### src/rtl/regfile_pkg.sv
// Shared constants, state type and sweep-value helper for the regfile_mp register file.
package regfile_pkg;

  localparam int unsigned DATA_W_DEF   = 16;
  localparam int unsigned NUM_REGS_DEF = 8;
  localparam int unsigned SP_IDX_DEF   = 6;
  localparam logic [15:0] SP_RESET_DEF = 16'h0800;

  typedef enum logic {
    ST_INIT,
    ST_READY
  } regfile_state_t;

  // Returned at the widest supported width; callers cast down to their DATA_W.
  function automatic logic [63:0] init_value(input int unsigned idx,
                                             input int unsigned sp_idx,
                                             input logic [63:0] sp_reset);
    return (idx == sp_idx) ? sp_reset : '0;
  endfunction

endpackage

### src/rtl/regfile_rd_port.sv
// One asynchronous read port: address range check, zero-forcing while not ready,
// and optional same-cycle write forwarding (REGFILE_BYPASS_EN).
module regfile_rd_port
  import regfile_pkg::*;
#(
  parameter int unsigned DATA_W   = DATA_W_DEF,
  parameter int unsigned NUM_REGS = NUM_REGS_DEF,
  parameter int unsigned ADDR_W   = 3
) (
  input  logic [DATA_W-1:0] regs [NUM_REGS],
  input  logic              active,
  input  logic [ADDR_W-1:0] addr,
`ifdef REGFILE_BYPASS_EN
  input  logic              wr_commit,
  input  logic [ADDR_W-1:0] wr_addr,
  input  logic [DATA_W-1:0] wr_data,
  input  logic              wr_byte,
`endif
  output logic [DATA_W-1:0] data
);

  logic [DATA_W-1:0] raw;

  // Explicit match loop so addresses past NUM_REGS fall through to zero.
  always_comb begin
    raw = '0;
    for (int unsigned i = 0; i < NUM_REGS; i++) begin
      if (addr == ADDR_W'(i)) raw = regs[i];
    end
  end

  always_comb begin
    data = '0;
    if (active) begin
`ifdef REGFILE_BYPASS_EN
      if (wr_commit && (addr == wr_addr))
        data = wr_byte ? {raw[DATA_W-1:DATA_W/2], wr_data[DATA_W/2-1:0]} : wr_data;
      else
`endif
        data = raw;
    end
  end

endmodule

### src/rtl/regfile_mp.sv
// Two-read/one-write register file with byte-lane writes and an init sweep after reset/clear.
// Optional macro REGFILE_BYPASS_EN enables write-to-read forwarding on both ports.
module regfile_mp
  import regfile_pkg::*;
#(
  parameter int unsigned       DATA_W   = DATA_W_DEF,
  parameter int unsigned       NUM_REGS = NUM_REGS_DEF,
  parameter int unsigned       SP_IDX   = SP_IDX_DEF,
  parameter logic [DATA_W-1:0] SP_RESET = SP_RESET_DEF,
  localparam int unsigned      ADDR_W   = $clog2(NUM_REGS)
) (
  input  logic              clk,
  input  logic              rst_n,
  input  logic [ADDR_W-1:0] ra_addr,
  output logic [DATA_W-1:0] ra_data,
  input  logic [ADDR_W-1:0] rb_addr,
  output logic [DATA_W-1:0] rb_data,
  input  logic              wr_en,
  input  logic [ADDR_W-1:0] wr_addr,
  input  logic [DATA_W-1:0] wr_data,
  input  logic              wr_byte,
  input  logic              clr_req,
  output logic              ready
);

  regfile_state_t    state;
  logic [ADDR_W-1:0] idx;
  logic [DATA_W-1:0] regs [NUM_REGS];

  logic                       active;
  logic                       wr_commit;
  logic [DATA_W-DATA_W/2-1:0] wr_old_hi;
  logic [DATA_W-1:0]          wr_word;

  assign active    = (state == ST_READY);
  // A clear in the same cycle drops the write; out-of-range addresses never commit.
  assign wr_commit = active && wr_en && !clr_req && (32'(wr_addr) < NUM_REGS);

  always_comb begin
    wr_old_hi = '0;
    for (int unsigned i = 0; i < NUM_REGS; i++) begin
      if (wr_addr == ADDR_W'(i)) wr_old_hi = regs[i][DATA_W-1:DATA_W/2];
    end
  end

  assign wr_word = wr_byte ? {wr_old_hi, wr_data[DATA_W/2-1:0]} : wr_data;

  always_ff @(posedge clk) begin
    if (!rst_n) begin
      state <= ST_INIT;
      idx   <= '0;
      ready <= 1'b0;
    end else begin
      case (state)
        ST_INIT: begin
          regs[idx] <= DATA_W'(init_value(32'(idx), SP_IDX, 64'(SP_RESET)));
          if (idx == ADDR_W'(NUM_REGS - 1)) begin
            state <= ST_READY;
            ready <= 1'b1;
            idx   <= '0;
          end else begin
            idx <= idx + ADDR_W'(1);
          end
        end
        ST_READY: begin
          if (clr_req) begin
            state <= ST_INIT;
            idx   <= '0;
            ready <= 1'b0;
          end else if (wr_commit) begin
            regs[wr_addr] <= wr_word;
          end
        end
      endcase
    end
  end

  regfile_rd_port #(
    .DATA_W   (DATA_W),
    .NUM_REGS (NUM_REGS),
    .ADDR_W   (ADDR_W)
  ) u_rd_a (
    .regs      (regs),
    .active    (active),
    .addr      (ra_addr),
`ifdef REGFILE_BYPASS_EN
    .wr_commit (wr_commit),
    .wr_addr   (wr_addr),
    .wr_data   (wr_data),
    .wr_byte   (wr_byte),
`endif
    .data      (ra_data)
  );

  regfile_rd_port #(
    .DATA_W   (DATA_W),
    .NUM_REGS (NUM_REGS),
    .ADDR_W   (ADDR_W)
  ) u_rd_b (
    .regs      (regs),
    .active    (active),
    .addr      (rb_addr),
`ifdef REGFILE_BYPASS_EN
    .wr_commit (wr_commit),
    .wr_addr   (wr_addr),
    .wr_data   (wr_data),
    .wr_byte   (wr_byte),
`endif
    .data      (rb_data)
  );

endmodule

### config.mk
export PLATFORM = asap7
export DESIGN_NAME = regfile_mp
export DESIGN_NICKNAME = d
export VERILOG_FILES = /design/src/rtl/regfile_pkg.sv /design/src/rtl/regfile_rd_port.sv /design/src/rtl/regfile_mp.sv
export SDC_FILE = /design/constraint.sdc
export NUM_CORES = 1
export LEC_CHECK = 0
export BUFFER_PORTS_ARGS = -buffer_cell BUFx2_ASAP7_75t_R
export CAP_MARGIN = 25
export CORE_MARGIN = 1
export CORE_UTILIZATION = 54
export CORNER = BC
export DETAILED_ROUTE_END_ITERATION = 8
export HOLD_SLACK_MARGIN = 3.0
export PLACE_DENSITY = 0.78
export SYNTH_ARGS = -nofsm -noshare
export SYNTH_HDL_FRONTEND = slang
export SYNTH_SLANG_ARGS = --single-unit
### constraint.sdc
# times in ps, capacitances in fF
create_clock -name clk -period 510 [get_ports clk]
set_input_delay 102 -clock clk [delete_from_list [all_inputs] [get_ports clk]]
set_output_delay 102 -clock clk [all_outputs]
set_load 1 [all_outputs]
### asap7_excerpts/config.mk
# From asap7/config.mk (excerpt)
# A value set with ?= is a default, which the design's own settings replace.
export DONT_USE_CELLS          = *x1p*_ASAP7* *xp*_ASAP7*
export DONT_USE_CELLS          += SDF* ICG*
export IO_PLACER_H             ?= M4
export IO_PLACER_V             ?= M5
export MIN_ROUTING_LAYER       ?= M2
export MIN_CLK_ROUTING_LAYER   ?= M4
export MAX_ROUTING_LAYER       ?= M7
### asap7_excerpts/tech.lef
# From asap7/lef/asap7_tech_1x_201209.lef (excerpt)
LAYER M2
  TYPE ROUTING ;
  DIRECTION HORIZONTAL ;
  WIDTH 0.018 ;
  PITCH 0.045 0.036 ;
END M2
LAYER M3
  TYPE ROUTING ;
  DIRECTION VERTICAL ;
  PITCH 0.036 ;
  WIDTH 0.018 ;
END M3
LAYER M4
  TYPE ROUTING ;
  DIRECTION HORIZONTAL ;
  PITCH 0.048 ;
  WIDTH 0.024 ;
END M4
LAYER M5
  TYPE ROUTING ;
  DIRECTION VERTICAL ;
  PITCH 0.048 ;
  WIDTH 0.024 ;
END M5
LAYER M6
  TYPE ROUTING ;
  DIRECTION HORIZONTAL ;
  PITCH 0.064 ;
  WIDTH 0.032 ;
END M6
LAYER M7
  TYPE ROUTING ;
  DIRECTION VERTICAL ;
  PITCH 0.064 ;
  WIDTH 0.032 ;
  TYPE ROUTING ;
  DIRECTION VERTICAL ;
END M7
# From asap7/lef/asap7sc7p5t_28_R_1x_220121a.lef (excerpt)
SITE asap7sc7p5t
  CLASS CORE ;
  SIZE 0.054 BY 0.270 ;
END asap7sc7p5t
### asap7_excerpts/setRC.tcl
# From asap7/setRC.tcl (excerpt)
# kohm/um and fF/um, for estimates until the routed wires are extracted.
set_layer_rc -layer M2 -resistance 4.62311E-02 -capacitance 1.84542E-01
set_layer_rc -layer M3 -resistance 3.63251E-02 -capacitance 1.53955E-01
set_layer_rc -layer M4 -resistance 2.03083E-02 -capacitance 1.89434E-01
set_layer_rc -layer M5 -resistance 1.93005E-02 -capacitance 1.71593E-01
set_layer_rc -layer M6 -resistance 1.18619E-02 -capacitance 1.76146E-01
set_layer_rc -layer M7 -resistance 1.25311E-02 -capacitance 1.47030E-01
set_wire_rc -signal -resistance 3.23151E-02 -capacitance 1.73323E-01
set_wire_rc -clock -resistance 5.13971E-02 -capacitance 1.44549E-01
### asap7_excerpts/cells.lib
/* An excerpt, not the whole library; the values are those that the flow read. It holds, for a
   selection of cell families, the type with the most total area after synthesis of run 1. Some
   cells of the worst setup path after layout of run 1 are included. Delay tables are given for some
   arcs of that path, cut to the rows and columns near its slews and loads. Where several tables fit
   an arc's edges, the slowest sets its delay; tables that set no delay on this path are left out.
   Further tables are examples, with their first few index points only. Units and nominal
   conditions, the same in each file, are given once. Everything else is left out. */
/* asap7/lib/NLDM/asap7sc7p5t_AO_RVT_FF_nldm_211120.lib.gz */
library (asap7sc7p5t_AO_RVT_FF_nldm_211120) {
  delay_model : table_lookup;
  capacitive_load_unit (1,ff);
  leakage_power_unit : "1pW";
  time_unit : "1ps";
  voltage_unit : "1V";
  input_threshold_pct_fall : 50;
  input_threshold_pct_rise : 50;
  nom_temperature : 0;
  nom_voltage : 0.77;
  output_threshold_pct_fall : 50;
  output_threshold_pct_rise : 50;
  slew_lower_threshold_pct_fall : 10;
  slew_lower_threshold_pct_rise : 10;
  slew_upper_threshold_pct_fall : 90;
  slew_upper_threshold_pct_rise : 90;
  operating_conditions (PVT_0P77V_0C) {
    process : 1;
    temperature : 0;
    voltage : 0.77;
  }
  lu_table_template (delay_template_7x7_x1) {
    variable_1 : input_net_transition;
    variable_2 : total_output_net_capacitance;
  }
  cell (AO22x1_ASAP7_75t_R) {
    area : 0.13122;
    leakage_power () {
      value : 71.8776;
    }
    pin (Y) {
      direction : output;
      function : "(A1 * A2) + (B1 * B2)";
    }
    pin (A1) {
      direction : input;
      capacitance : 0.415121;
      rise_capacitance : 0.415121;
      fall_capacitance : 0.414887;
    }
    pin (A2) {
      direction : input;
      capacitance : 0.451093;
      rise_capacitance : 0.445555;
      fall_capacitance : 0.451093;
    }
    pin (B1) {
      direction : input;
      capacitance : 0.439486;
      rise_capacitance : 0.439486;
      fall_capacitance : 0.434294;
    }
    pin (B2) {
      direction : input;
      capacitance : 0.466129;
      rise_capacitance : 0.466129;
      fall_capacitance : 0.465552;
    }
  }
  cell (AOI21x1_ASAP7_75t_R) {
    area : 0.11664;
    pin (Y) {
      direction : output;
      function : "(!A1 * !B) + (!A2 * !B)";
      timing () {
        related_pin : "A1";
        timing_sense : negative_unate;
        timing_type : combinational;
        cell_rise (delay_template_7x7_x1) {
          index_1 ("10, 20, 40");
          index_2 ("0.72, 1.44");
          values ( \
            "8.06032, 10.0689", \
            "9.52115, 11.8893", \
            "11.7436, 14.5985" \
          );
        }
      }
    }
    pin (A1) {
      direction : input;
      capacitance : 1.23979;
      rise_capacitance : 1.22328;
      fall_capacitance : 1.23979;
    }
    pin (A2) {
      direction : input;
      capacitance : 1.08977;
      rise_capacitance : 1.08884;
      fall_capacitance : 1.08977;
    }
    pin (B) {
      direction : input;
      capacitance : 1.24162;
      rise_capacitance : 1.24162;
      fall_capacitance : 1.23913;
    }
  }
}
/* asap7/lib/NLDM/asap7sc7p5t_INVBUF_RVT_FF_nldm_220122.lib.gz */
library (asap7sc7p5t_INVBUF_RVT_FF_nldm_211120) {
  lu_table_template (delay_template_7x7_x1) {
    variable_1 : input_net_transition;
    variable_2 : total_output_net_capacitance;
  }
  cell (BUFx2_ASAP7_75t_R) {
    area : 0.0729;
    pin (Y) {
      direction : output;
      function : "A";
      timing () {
        related_pin : "A";
        timing_sense : positive_unate;
        timing_type : combinational;
        cell_rise (delay_template_7x7_x1) {
          index_1 ("5, 10, 20");
          index_2 ("1.44, 2.88, 5.76, 11.52");
          values ( \
            "12.833, 15.1458, 19.2469, 27.0069", \
            "14.375, 16.6819, 20.7855, 28.5441", \
            "17.1077, 19.4002, 23.4934, 31.2509" \
          );
        }
      }
    }
    pin (A) {
      direction : input;
      capacitance : 0.577042;
      rise_capacitance : 0.577042;
      fall_capacitance : 0.576706;
    }
  }
  cell (INVx1_ASAP7_75t_R) {
    area : 0.04374;
    leakage_power () {
      value : 32.6162;
    }
    pin (Y) {
      direction : output;
      function : "!A";
      timing () {
        related_pin : "A";
        timing_sense : negative_unate;
        timing_type : combinational;
        cell_fall (delay_template_7x7_x1) {
          index_1 ("10, 20, 40, 80");
          index_2 ("2.88, 5.76, 11.52");
          values ( \
            "11.3697, 17.9746, 31.2557", \
            "14.3589, 21.2492, 34.4354", \
            "18.6943, 27.2499, 40.9069", \
            "24.021, 35.6269, 53.035" \
          );
        }
      }
    }
    pin (A) {
      direction : input;
      capacitance : 0.683716;
      rise_capacitance : 0.683678;
      fall_capacitance : 0.683716;
    }
  }
}
/* asap7/lib/NLDM/asap7sc7p5t_OA_RVT_FF_nldm_211120.lib.gz */
library (asap7sc7p5t_OA_RVT_FF_nldm_211120) {
  lu_table_template (delay_template_7x7_x1) {
    variable_1 : input_net_transition;
    variable_2 : total_output_net_capacitance;
  }
  power_lut_template (power_template_7x7_x1) {
    variable_1 : input_transition_time;
    variable_2 : total_output_net_capacitance;
  }
  cell (OA211x2_ASAP7_75t_R) {
    area : 0.11664;
    pin (Y) {
      direction : output;
      function : "(A1 * B * C) + (A2 * B * C)";
      timing () {
        related_pin : "C";
        timing_sense : positive_unate;
        timing_type : combinational;
        when : "(A1 * A2 * B)";
        cell_fall (delay_template_7x7_x1) {
          index_1 ("5, 10");
          index_2 ("1.44, 2.88");
          values ( \
            "27.1437, 30.0481", \
            "28.6706, 31.5883" \
          );
        }
      }
    }
    pin (A1) {
      direction : input;
      capacitance : 0.541166;
      rise_capacitance : 0.536639;
      fall_capacitance : 0.541166;
    }
    pin (A2) {
      direction : input;
      capacitance : 0.570419;
      rise_capacitance : 0.570067;
      fall_capacitance : 0.570419;
    }
    pin (B) {
      direction : input;
      capacitance : 0.437017;
      rise_capacitance : 0.437017;
      fall_capacitance : 0.430291;
    }
    pin (C) {
      direction : input;
      capacitance : 0.447261;
      rise_capacitance : 0.447261;
      fall_capacitance : 0.439142;
    }
  }
  cell (OA22x2_ASAP7_75t_R) {
    area : 0.1458;
    pin (Y) {
      direction : output;
      function : "(A1 * B1) + (A1 * B2) + (A2 * B1) + (A2 * B2)";
      timing () {
        related_pin : "B1";
        timing_sense : positive_unate;
        timing_type : combinational;
        when : "(A1 * A2 * !B2)";
        cell_fall (delay_template_7x7_x1) {
          index_1 ("80, 160");
          index_2 ("1.44, 2.88");
          values ( \
            "32.3493, 35.0336", \
            "41.324, 44.2282" \
          );
        }
      }
    }
    pin (A1) {
      direction : input;
      capacitance : 0.610814;
      rise_capacitance : 0.603169;
      fall_capacitance : 0.610814;
    }
    pin (A2) {
      direction : input;
      capacitance : 0.649591;
      rise_capacitance : 0.649288;
      fall_capacitance : 0.649591;
    }
    pin (B1) {
      direction : input;
      capacitance : 0.563203;
      rise_capacitance : 0.563203;
      fall_capacitance : 0.562858;
    }
    pin (B2) {
      direction : input;
      capacitance : 0.618206;
      rise_capacitance : 0.618206;
      fall_capacitance : 0.611621;
    }
  }
  cell (OAI22x1_ASAP7_75t_R) {
    area : 0.1458;
    leakage_power () {
      value : 120.078;
    }
    pin (Y) {
      direction : output;
      function : "(!A1 * !A2) + (!B1 * !B2)";
      internal_power () {
        related_pin : "B2";
        when : "(!A1 * A2 * !B1)";
        rise_power (power_template_7x7_x1) {
          index_1 ("5, 10, 20");
          index_2 ("0.72, 1.44");
          values ( \
            "0.504092, 0.50543", \
            "0.495454, 0.495867", \
            "0.493895, 0.494897" \
          );
        }
      }
    }
    pin (A1) {
      direction : input;
      capacitance : 1.19764;
      rise_capacitance : 1.18129;
      fall_capacitance : 1.19764;
    }
    pin (A2) {
      direction : input;
      capacitance : 1.33519;
      rise_capacitance : 1.33519;
      fall_capacitance : 1.33423;
    }
    pin (B1) {
      direction : input;
      capacitance : 1.10439;
      rise_capacitance : 1.10301;
      fall_capacitance : 1.10439;
    }
    pin (B2) {
      direction : input;
      capacitance : 1.24926;
      rise_capacitance : 1.24926;
      fall_capacitance : 1.23281;
    }
  }
}
/* asap7/lib/NLDM/asap7sc7p5t_SIMPLE_RVT_FF_nldm_211120.lib.gz */
library (asap7sc7p5t_SIMPLE_RVT_FF_nldm_250407) {
  lu_table_template (delay_template_7x7) {
    variable_1 : input_net_transition;
    variable_2 : total_output_net_capacitance;
  }
  cell (AND2x2_ASAP7_75t_R) {
    area : 0.08748;
    cell_leakage_power : 91.3895;
    leakage_power () {
      value : 91.3895;
    }
    pin (Y) {
      direction : output;
      function : "(A * B)";
    }
    pin (A) {
      direction : input;
      capacitance : 0.565527;
      rise_capacitance : 0.565527;
      fall_capacitance : 0.554236;
    }
    pin (B) {
      direction : input;
      capacitance : 0.577011;
      rise_capacitance : 0.576139;
      fall_capacitance : 0.577011;
    }
  }
  cell (OR3x1_ASAP7_75t_R) {
    area : 0.08748;
    pin (Y) {
      direction : output;
      function : "(A) + (B) + (C)";
      timing () {
        related_pin : "C";
        timing_sense : positive_unate;
        timing_type : combinational;
        cell_fall (delay_template_7x7) {
          index_1 ("40, 80, 160");
          index_2 ("11.52, 23.04");
          values ( \
            "53.1461, 79.8719", \
            "57.6517, 84.5071", \
            "65.1403, 92.0723" \
          );
        }
      }
    }
    pin (A) {
      direction : input;
      capacitance : 0.653695;
      rise_capacitance : 0.653695;
      fall_capacitance : 0.652467;
    }
    pin (B) {
      direction : input;
      capacitance : 0.613187;
      rise_capacitance : 0.60146;
      fall_capacitance : 0.613187;
    }
    pin (C) {
      direction : input;
      capacitance : 0.646268;
      rise_capacitance : 0.633163;
      fall_capacitance : 0.646268;
    }
  }
}
/* asap7/lib/NLDM/asap7sc7p5t_SEQ_RVT_FF_nldm_220123.lib */
library (asap7sc7p5t_SEQ_RVT_FF_nldm_220123) {
  power_lut_template (passive_power_template_7x1) {
    variable_1 : input_transition_time;
  }
  cell (DFFHQNx1_ASAP7_75t_R) {
    area : 0.2916;
    leakage_power () {
      value : 150.698;
    }
    pin (QN) {
      direction : output;
      function : "IQN";
    }
    pin (CLK) {
      direction : input;
      capacitance : 0.52201;
      rise_capacitance : 0.517449;
      fall_capacitance : 0.52201;
      internal_power () {
        when : "(!D * !QN)";
        fall_power (passive_power_template_7x1) {
          index_1 ("5, 10");
          values ( \
            "0.729938, 0.724046" \
          );
        }
      }
    }
    pin (D) {
      direction : input;
      capacitance : 0.62135;
      rise_capacitance : 0.62135;
      fall_capacitance : 0.619256;
    }
    ff (IQN,IQNN) {
      clocked_on : "CLK";
      next_state : "!D";
    }
  }
}
# Word level (Yosys, flattened, before mapping)
# Index checks and enable logic that the tools add are counted.
dict set report classes {
  eq_ne 27
  n_reduce_logical 10
  add_sub_neg 1
  muxes 46
  n_bitwise 3
  order_cmp 4
}
# cell n
set op_table {}
lappend op_table {{$mux 16} 21}
lappend op_table {{$bwmux 128} 2}
lappend op_table {{$mux 128} 2}
lappend op_table {{$pmux 128 s2} 1}
lappend op_table {{$demux 16 s3} 2}
lappend op_table {{$mux 8} 8}
lappend op_table {{$eq 3x3->1 const B} 14}
lappend op_table {{$eq 3x2->1 const B} 6}
lappend op_table {{$mux 12} 1}
lappend op_table {{$eq 3x1->1 const B} 3}
lappend op_table {{$logic_not 3->1} 3}
lappend op_table {{$ge 4x4->1 const B} 2}
lappend op_table {{$lt 4x1->1 const B} 2}
lappend op_table {{$not 3->4} 2}
lappend op_table {{$mux 3} 2}
lappend op_table {{$ne 2x2->1 const B} 3}
lappend op_table {{$pmux 3 s2} 1}
lappend op_table {{$logic_and 1x1->1} 4}
lappend op_table {{$mux 1} 4}
lappend op_table {{$pmux 1 s2} 2}
lappend op_table {{$add 3x1->3 const B} 1}
lappend op_table {{$reduce_and 3->1} 1}
lappend op_table {{$ne 2x1->1 const B} 1}
lappend op_table {{$reduce_and 2->1} 1}
lappend op_table {{2 further kinds} 2}
dict set report totals {
  word_cells 102
  output_inout_bits 33
  in_bits 30
  regBits 133
}

# Logic depth before layout (Yosys ltp)
# Gate-level depths: netlist of run 1.
dict set report logic_depth {
  depth_word 14
  ltp_mapped 8
  depth_no_buf 5
}

# Modules after synthesis
# A second synthesis of run 1 with hierarchy kept.
dict set report unflattened {
  cells_unflattened 954
  area_unflattened_um2 117.471
}
# mod instances area_per_inst_um2 cells_per_inst seq_area_each_um2
set by_module_without_submodules {}
lappend by_module_without_submodules {regfile_mp 1 82.508 614 38.783}
lappend by_module_without_submodules {regfile_rd_port 2 17.481 170 0.000}

# Worst setup path after synthesis of run 1
# Ideal clock, no wire load.
dict set report synth_timing {
  path_type {input to output}
  from {input rb_addr[1]}
  to {output rb_data[10]}
  n_path_buf 3
  required_time_ps 408.0
  setup_slack_ps 178.4
  arrival_ps 229.6
  path_stages 8
  cell_sequence {BUFx3 > INVx1 > BUFx3 > OR3x1 > BUFx4f > OAI22x1 > OR4x1 > AND2x2}
}
dict set report synth_between {
  elab_chain_cells 10
  elab_cells_between_ends 17
  cone_classes {eq/ne (7); mux (9); reduce/logical (1)}
}
# item line
set synth_rtl {}
lappend synth_rtl {{start: declaration} regfile_mp.sv:16} ;# input logic [ADDR_W-1:0] rb_addr,
lappend synth_rtl {{$logic_not 3->1} regfile_rd_port.sv:28} ;# if (addr == ADDR_W'(i)) raw = regs[i];
lappend synth_rtl {{$mux 16 (7 in series)} regfile_rd_port.sv:28}
lappend synth_rtl {{$mux 16 *} regfile_rd_port.sv:28}
lappend synth_rtl {{$mux 16 *} regfile_rd_port.sv:34} ;# if (active) begin
lappend synth_rtl {{end: declaration} regfile_mp.sv:17} ;# output logic [DATA_W-1:0] rb_data,
# Mark *: on every way between the ends. The rest lies on a longest branch, timed or not.

# Worst setup path in the final report of run 1
dict set report layout_timing {
  from {input rb_addr[2]}
  to {output rb_data[12]}
}
# Same word-level chain as after synthesis.

# Cells and area after synthesis of run 1, for the excerpt's cell types
# lib_cell n area_um2
set synth_cell_usage {}
lappend synth_cell_usage {DFFHQNx1 133 38.783}
lappend synth_cell_usage {OAI22x1 106 15.455}
lappend synth_cell_usage {AO22x1 64 8.398}
lappend synth_cell_usage {AND2x2 57 4.986}
lappend synth_cell_usage {OA22x2 30 4.374}
lappend synth_cell_usage {INVx1 80 3.499}
lappend synth_cell_usage {OR3x1 32 2.799}
lappend synth_cell_usage {OA211x2 22 2.566}
lappend synth_cell_usage {BUFx2 27 1.968}
lappend synth_cell_usage {AOI21x1 13 1.516}
lappend synth_cell_usage {{other types (29)} 275 30.297}
lappend synth_cell_usage {{all cells} 839 114.643}

# Slew, load and delay along the final worst setup path of run 1
# Loads are pin plus wire capacitance. Wire resistance can move a delay away from a plain table lookup.
dict set report layout_launch {
  path_type {input to output}
  input_arrival_ps 102.0
}
# lib_cell arc edges wire_delay_in_ps in_slew_ps load_fF arc_delay_ps
set layout_path_arcs {}
lappend layout_path_arcs {BUFx2 {A to Y} {rise to rise} 0.0 0.1 11.20 24.1}
lappend layout_path_arcs {INVx1 {A to Y} {rise to fall} 1.9 38.6 9.74 35.6}
lappend layout_path_arcs {OR3x1 {C to Y} {fall to fall} 1.3 56.3 20.16 72.6}
lappend layout_path_arcs {OA22x2 {B1 to Y} {fall to fall} 4.0 111.7 0.68 34.4}
lappend layout_path_arcs {OA211x2 {C to Y} {fall to fall} 0.1 9.4 1.30 28.2}
lappend layout_path_arcs {AOI21x1 {A1 to Y} {fall to rise} 0.1 10.7 0.96 8.8}
lappend layout_path_arcs {BUFx2 {A to Y} {rise to rise} 0.1 18.7 1.10 16.2}
dict set report layout_capture {
  arrival_ps 329.4
  required_time_ps 408.0
  setup_slack_ps 78.6
}

==> qor.txt, run 1 <==
Worst EP required: 408 ps
Via count: 9,449
Setup slack after placement: 87.1 ps
Seq cells post-synth: 133
First-pass GRT wire length: 4.74 mm
CTS tree: done
Cells resized by post-CTS repair: 0
PwrDens: 9650 mW/mm^2
I/O Pins: 63
Sequential share of the synthesized area: 0.338
MaxCap Viol Count: 0
Clk_skew: 5.48 ps
Leakage power: 76.0 nW
CP max FO: 14
Outcome: completed
Worst vdd ir: 0.00274 V
Post-Syn Area: 115 um^2
TNS Setup: 0 ps
Pre-Repair DR Iteration Count: 4
Fin crit share: 0.846
Drt initial violations: 336
Register area: 38.8 um^2
Cell count after synthesis: 839
Max clock buf depth: 2
Mean post-synth cell area: 0.137 um^2
Fmax: 2320 MHz
Post-CTS repair timing setup buffer count: 0
# setup viols final: 0
Chip height: 16.6 um
Worst hold path class: reg2reg
Routed Wire Length: 3.28 mm
DIE WIDTH: 16.6 um
Clock sinks: 133
Library cells used by synthesis: 39
Clock Latency Late Sink: 64 ps
Root Buffer: BUFx4
Remaining antenna violation count after routing: 0
DRC errors left: 0
Syn Nets: 869
RSZ-0062 raised after global routing: false
Fillers: 1,047
Total track usage: 0.140
Initial core utilization: 0.552
Final Hold Fails: 0
Largest net degree at the start of global routing: 29
Port bufs: 62
Worst Setup Start Kind: input port
Final Wtd Congestion: 0.631
Worst setup slack after layout: 78.6 ps
# H-tree levels: 4
CP Capture Type: output pin
Critical path class: in2out
Slew Viols, Final: 0
Number of global-route vias before repair: 7,988
# rows: 53
Top cells by area, synth: DFFHQNx1 34%, OAI22x1 13%, AO22x1 7.3%
Min Clock Period, post-route: 431 ps
Synth Warn #: 1
Final layout net count: 895
Core Area: 208 um^2
DPL Wire Length: 2.18 mm
Routed WL per cell: 3.33 um
Layout cell share with drive strength beyond 1: 0.351
Yosys top cell area share: 0.338
Crit path DAT: 329 ps
Hold Buf Count CTS: 0
Die Area: 275 um^2
Area grow syn2layout: 7.54%
N_diodes: 0
Top cell type by total area after synthesis: DFFHQNx1
Reg clk slew, reported paths: 12 ps
Multi-input gate area: 66.5 um^2
Max-slew headroom: 0.593
DR vias/cell: 9.60
Least-Margin Pin Slew: 130 ps
Final Power: 0.00119 W
Total gr overflow: 0
Number of buffers created by CTS: 17
==> per-layer routing <==
layer,GRT usage,routed length [um],vias to the layer above
M7,0,0,-
M6,0,0,0
M5,0.0297,79,0
M4,0.0516,592,115
M3,0.264,1510,1018
M2,0.341,1100,5122
M1,-,-,3194
==> cell type report <==
cell class,count,area share
Timing Repair Buffer,68,0.0409
Clock buffer,30,0.0478
Sequential cell,133,0.315
Inverter,85,0.0312
Tap cell,106,0.0251
Multi-Input combinational cell,560,0.539
Clock inverter,2,0.00142
==> state kept, by name, summed over array words and instances, names as in the netlist <==
register / count
active: 1
idx: 3
ready: 1
regs: 128
==> synthesized netlist by cell type <==
cell / instances
AO32x1: 1
AND4x1: 4
OA22x2: 30
OA33x2: 2
AOI221x1: 8
BUFx2: 27
AO221x1: 7
AO22x1: 64
BUFx4f: 3
OAI21x1: 6
OR2x2: 31
AND3x2: 2
OA211x2: 22
BUFx6f: 6
NOR2x2: 6
OR4x1: 10
OA21x2: 26
INVx3: 2
OA221x2: 6
OR3x1: 32
INVx4: 1
AND4x2: 1
INVx1: 80
INVx2: 2
OAI22x1: 106
AOI22x1: 1
AO21x1: 51
NAND2x1: 25
NOR2x1: 17
AOI211x1: 4
NAND2x2: 3
AND2x2: 57
DFFHQNx1: 133
AND3x1: 8
BUFx12f: 1
AOI21x1: 13
NAND3x2: 1
BUFx3: 24
OA222x2: 16
==> cells by family after synthesis <==
| family | synth area share |
|---|---|
| buffers and inverters | 0.0820 |
| DFF | 0.338 |
| and+or+nand+nor | 0.159 |
| AOI/OAI and AO/OA | 0.421 |
==> stage by stage <==
| stage | instances | utilization | hold WS [ps] | area [um^2] |
|---|---|---|---|---|
| 3_5_place_dp | 952 | 0.564 | 39.9 | 117 |
| 4_1_cts | 984 | 0.593 | 40.2 | 123 |
| 3_3_place_gp | 952 | 0.564 | 40.0 | 117 |
| 5_1_grt | 984 | 0.593 | 41.7 | 123 |
| 2_1_floorplan | 839 | - | 37.6 | 115 |
| 6_report | 984 | 0.593 | 40.4 | 123 |
==> worst max-delay path: stages <==
cell     delay [ps]
BUFx2            24
INVx1            36
OR3x1            73
OA22x2           34
OA211x2          28
AOI21x1           9
BUFx2            16
==> layout by cell type (no fill, tap or decap), types with 3 or more instances in the layout <==
| master | n |
|---|---|
| AND2x2 | 57 |
| AND3x1 | 8 |
| AND4x1 | 4 |
| AO21x1 | 51 |
| AO221x1 | 7 |
| AO22x1 | 64 |
| AOI211x1 | 4 |
| AOI21x1 | 13 |
| AOI221x1 | 8 |
| BUFx10 | 16 |
| BUFx12 | 7 |
| BUFx2 | 65 |
| BUFx3 | 6 |
| DFFHQNx1 | 133 |
| INVx1 | 80 |
| INVx3 | 3 |
| NAND2x1 | 25 |
| NAND2x2 | 3 |
| NOR2x1 | 17 |
| NOR2x2 | 6 |
| OA211x2 | 22 |
| OA21x2 | 26 |
| OA221x2 | 6 |
| OA222x2 | 16 |
| OA22x2 | 30 |
| OAI21x1 | 6 |
| OAI22x1 | 106 |
| OR2x2 | 31 |
| OR3x1 | 32 |
| OR4x1 | 10 |
==> power breakdown <==
| group | internal, W | switching, W |
|---|---|---|
| Sequential | 0.000459 | 0.0000573 |
| Combinational | 0.0000916 | 0.0000946 |
| Clock | 0.000322 | 0.000165 |
| Total | 0.000873 | 0.000317 |
==> final timing paths <==
kind                                          from                 end  slack (ps)  cells past startpoint
worst max-delay path                    rb_addr[2]         rb_data[12]          79                      7
worst min-delay path            regs[29]$_DFFE_PP_  regs[29]$_DFFE_PP_          40                      1
worst max register to register   active$_SDFF_PN0_  regs[15]$_DFFE_PP_         220                      5
worst min register to register  regs[29]$_DFFE_PP_  regs[29]$_DFFE_PP_          40                      1
Note: power is estimated with default switching activity, not from simulation.
==> run 2, diff against run 1 <==
- clock period: 510 -> 410 ps (I/O delays scaled with it)
==> run 2 against run 1 <==
Effect of this change: combinational power is 25% higher; die area stayed put; clock power is 36% higher; critical path depth is 1 higher; sequential share of layout area is 0.32 points lower; first-iteration DRC count is 17% higher; highest routed layer is now M6.
==> qor.txt, run 2 (synthesis gave the netlist of run 1 again) <==
Outcome: completed
N_diodes: 0
Routed Wire Length: 3.25 mm
Routed WL per cell: 3.28 um
CTS tree: done
Max-slew headroom: 0.638
Port bufs: 62
Hold Buf Count CTS: 0
Util after Layout: 0.599
Worst path most repeated cell: BUFx2
Cells resized by post-CTS repair: 0
Clock sinks: 133
Final Hold Fails: 0
Slowest-stage cell, CP: OR3x1
RSZ-0062 raised after global routing: false
Register area: 38.8 um^2
Core Area: 208 um^2
Final Wtd Congestion: 0.624
Clock Latency Late Sink: 63 ps
Number of global-route vias before repair: 7,996
Reg clk slew, reported paths: 13 ps
Area grow syn2layout: 8.63%
Final non-filler cell total: 990
Largest register FFs: 128
Worst hold path class: in2reg
Max stage delay on crit path: 50 ps
Inst Count DP: 958
M4 routed WL: 609 um
Drt initial violations: 392
Clk_skew: 3.91 ps
Multi-input gate area: 66.5 um^2
# rows: 53
TNS Setup: 0 ps
Total gr overflow: 0
Fin crit share: 0.915
DR vias/cell: 9.40
# setup viols final: 0
CP max FO: 11
Min Clock Period, post-route: 375 ps
# H-tree levels: 4
Initial core utilization: 0.552
Biggest register: regs
Critical path class: in2out
Total track usage: 0.140
Largest net degree at the start of global routing: 29
Top flop regs: regs (128), idx (3)
Critical-path cell list: BUFx2, INVx1, OR3x1, BUFx3, OAI22x1, OR4x1, AND2x2, BUFx2
Leading cell type in the layout, fill and taps excluded: DFFHQNx1
Die Area: 275 um^2
Layout cell share with drive strength beyond 1: 0.355
Leakage power: 77.4 nW
CP Capture Type: output pin
I/O Pins: 63
Least-Margin Pin Slew: 116 ps
M2 wire length: 1.07 mm
PwrDens: 12,300 mW/mm^2
Crit path DAT: 293 ps
Via count: 9,308
Worst Setup Start Kind: input port
Final Cell Area: 125 um^2
Root Buffer: BUFx4
Remaining antenna violation count after routing: 0
Max clock buf depth: 2
First-pass GRT wire length: 4.77 mm
Final layout net count: 901
Fillers: 1,050
Number of buffers created by CTS: 17
Post-CTS repair timing setup buffer count: 0
Placed cell areas: 118 um^2
Pre-Repair DR Iteration Count: 7
Slew Viols, Final: 0
DRC errors left: 0
Most frequent cells in the layout: 133 x DFFHQNx1, 106 x OAI22x1, 80 x INVx1, 64 x AO22x1, 63 x BUFx2
Fmax: 2670 MHz
MaxCap Viol Count: 0
DIE WIDTH: 16.6 um
Worst EP required: 328 ps
Chip height: 16.6 um
Routed wl M3: 1.48 mm
Worst vdd ir: 0.00424 V
DPL Wire Length: 2.22 mm
[run 2: through the flow]
stage / setup slack, ps / hold WS [ps] / power, W
after detailed placement: 40.9 / 40.4 / 0.000882
after CTS: 39.4 / 40.6 / 0.00153
after global routing: 31.0 / 38.7 / 0.00156
after floorplan: 118 / 37.6 / 0.000848
final: 34.9 / 40.4 / 0.00154
after global placement: 43.7 / 40.6 / 0.000881
[run 2: final timing paths]
| kind | start | endpoint | slack (ps) | depth (start not counted) |
|---|---|---|---|---|
| max | rb_addr[2] | rb_data[6] | 35 | 8 |
| min | wr_data[6] | regs[86]$_DFFE_PP_ | 40 | 2 |
| max reg2reg | active$_SDFF_PN0_ | regs[12]$_DFFE_PP_ | 155 | 5 |
| min reg2reg | regs[62]$_DFFE_PP_ | regs[62]$_DFFE_PP_ | 42 | 1 |
[run 2: area by class of cell]
| type | count | area share |
|---|---|---|
| well taps | 106 | 0.0248 |
| repair buffers | 74 | 0.0452 |
| flip-flops and latches | 133 | 0.311 |
| multi-input cells | 560 | 0.534 |
| clock buffers | 28 | 0.0510 |
| inverters | 85 | 0.0309 |
| clock inverters | 4 | 0.00304 |
[run 2: power by group]
group          total [W]  internal, W  switching (W)
combinational   0.000232     0.000115       0.000117
clock           0.000663     0.000446       0.000217
sequential      0.000641     0.000571      0.0000704
total            0.00154      0.00113       0.000404
[run 2: worst max-delay path, delay by kind of cell]
| kind | cells | cell delay (ps) |
|---|---|---|
| AOI/OAI and AO/OA | 1 | 10 |
| and+or+nand+nor | 3 | 91 |
| buffers and inverters | 4 | 105 |
[run 2: per-layer routing]
layer  part of all wire  global-route usage  vias up
M7                    0                   0        -
M6              0.00062                   0        0
M5                0.029              0.0322        2
M4                 0.19              0.0516      114
M3                 0.45               0.260     1034
M2                 0.33               0.343     4952
M1                    -                   -     3206
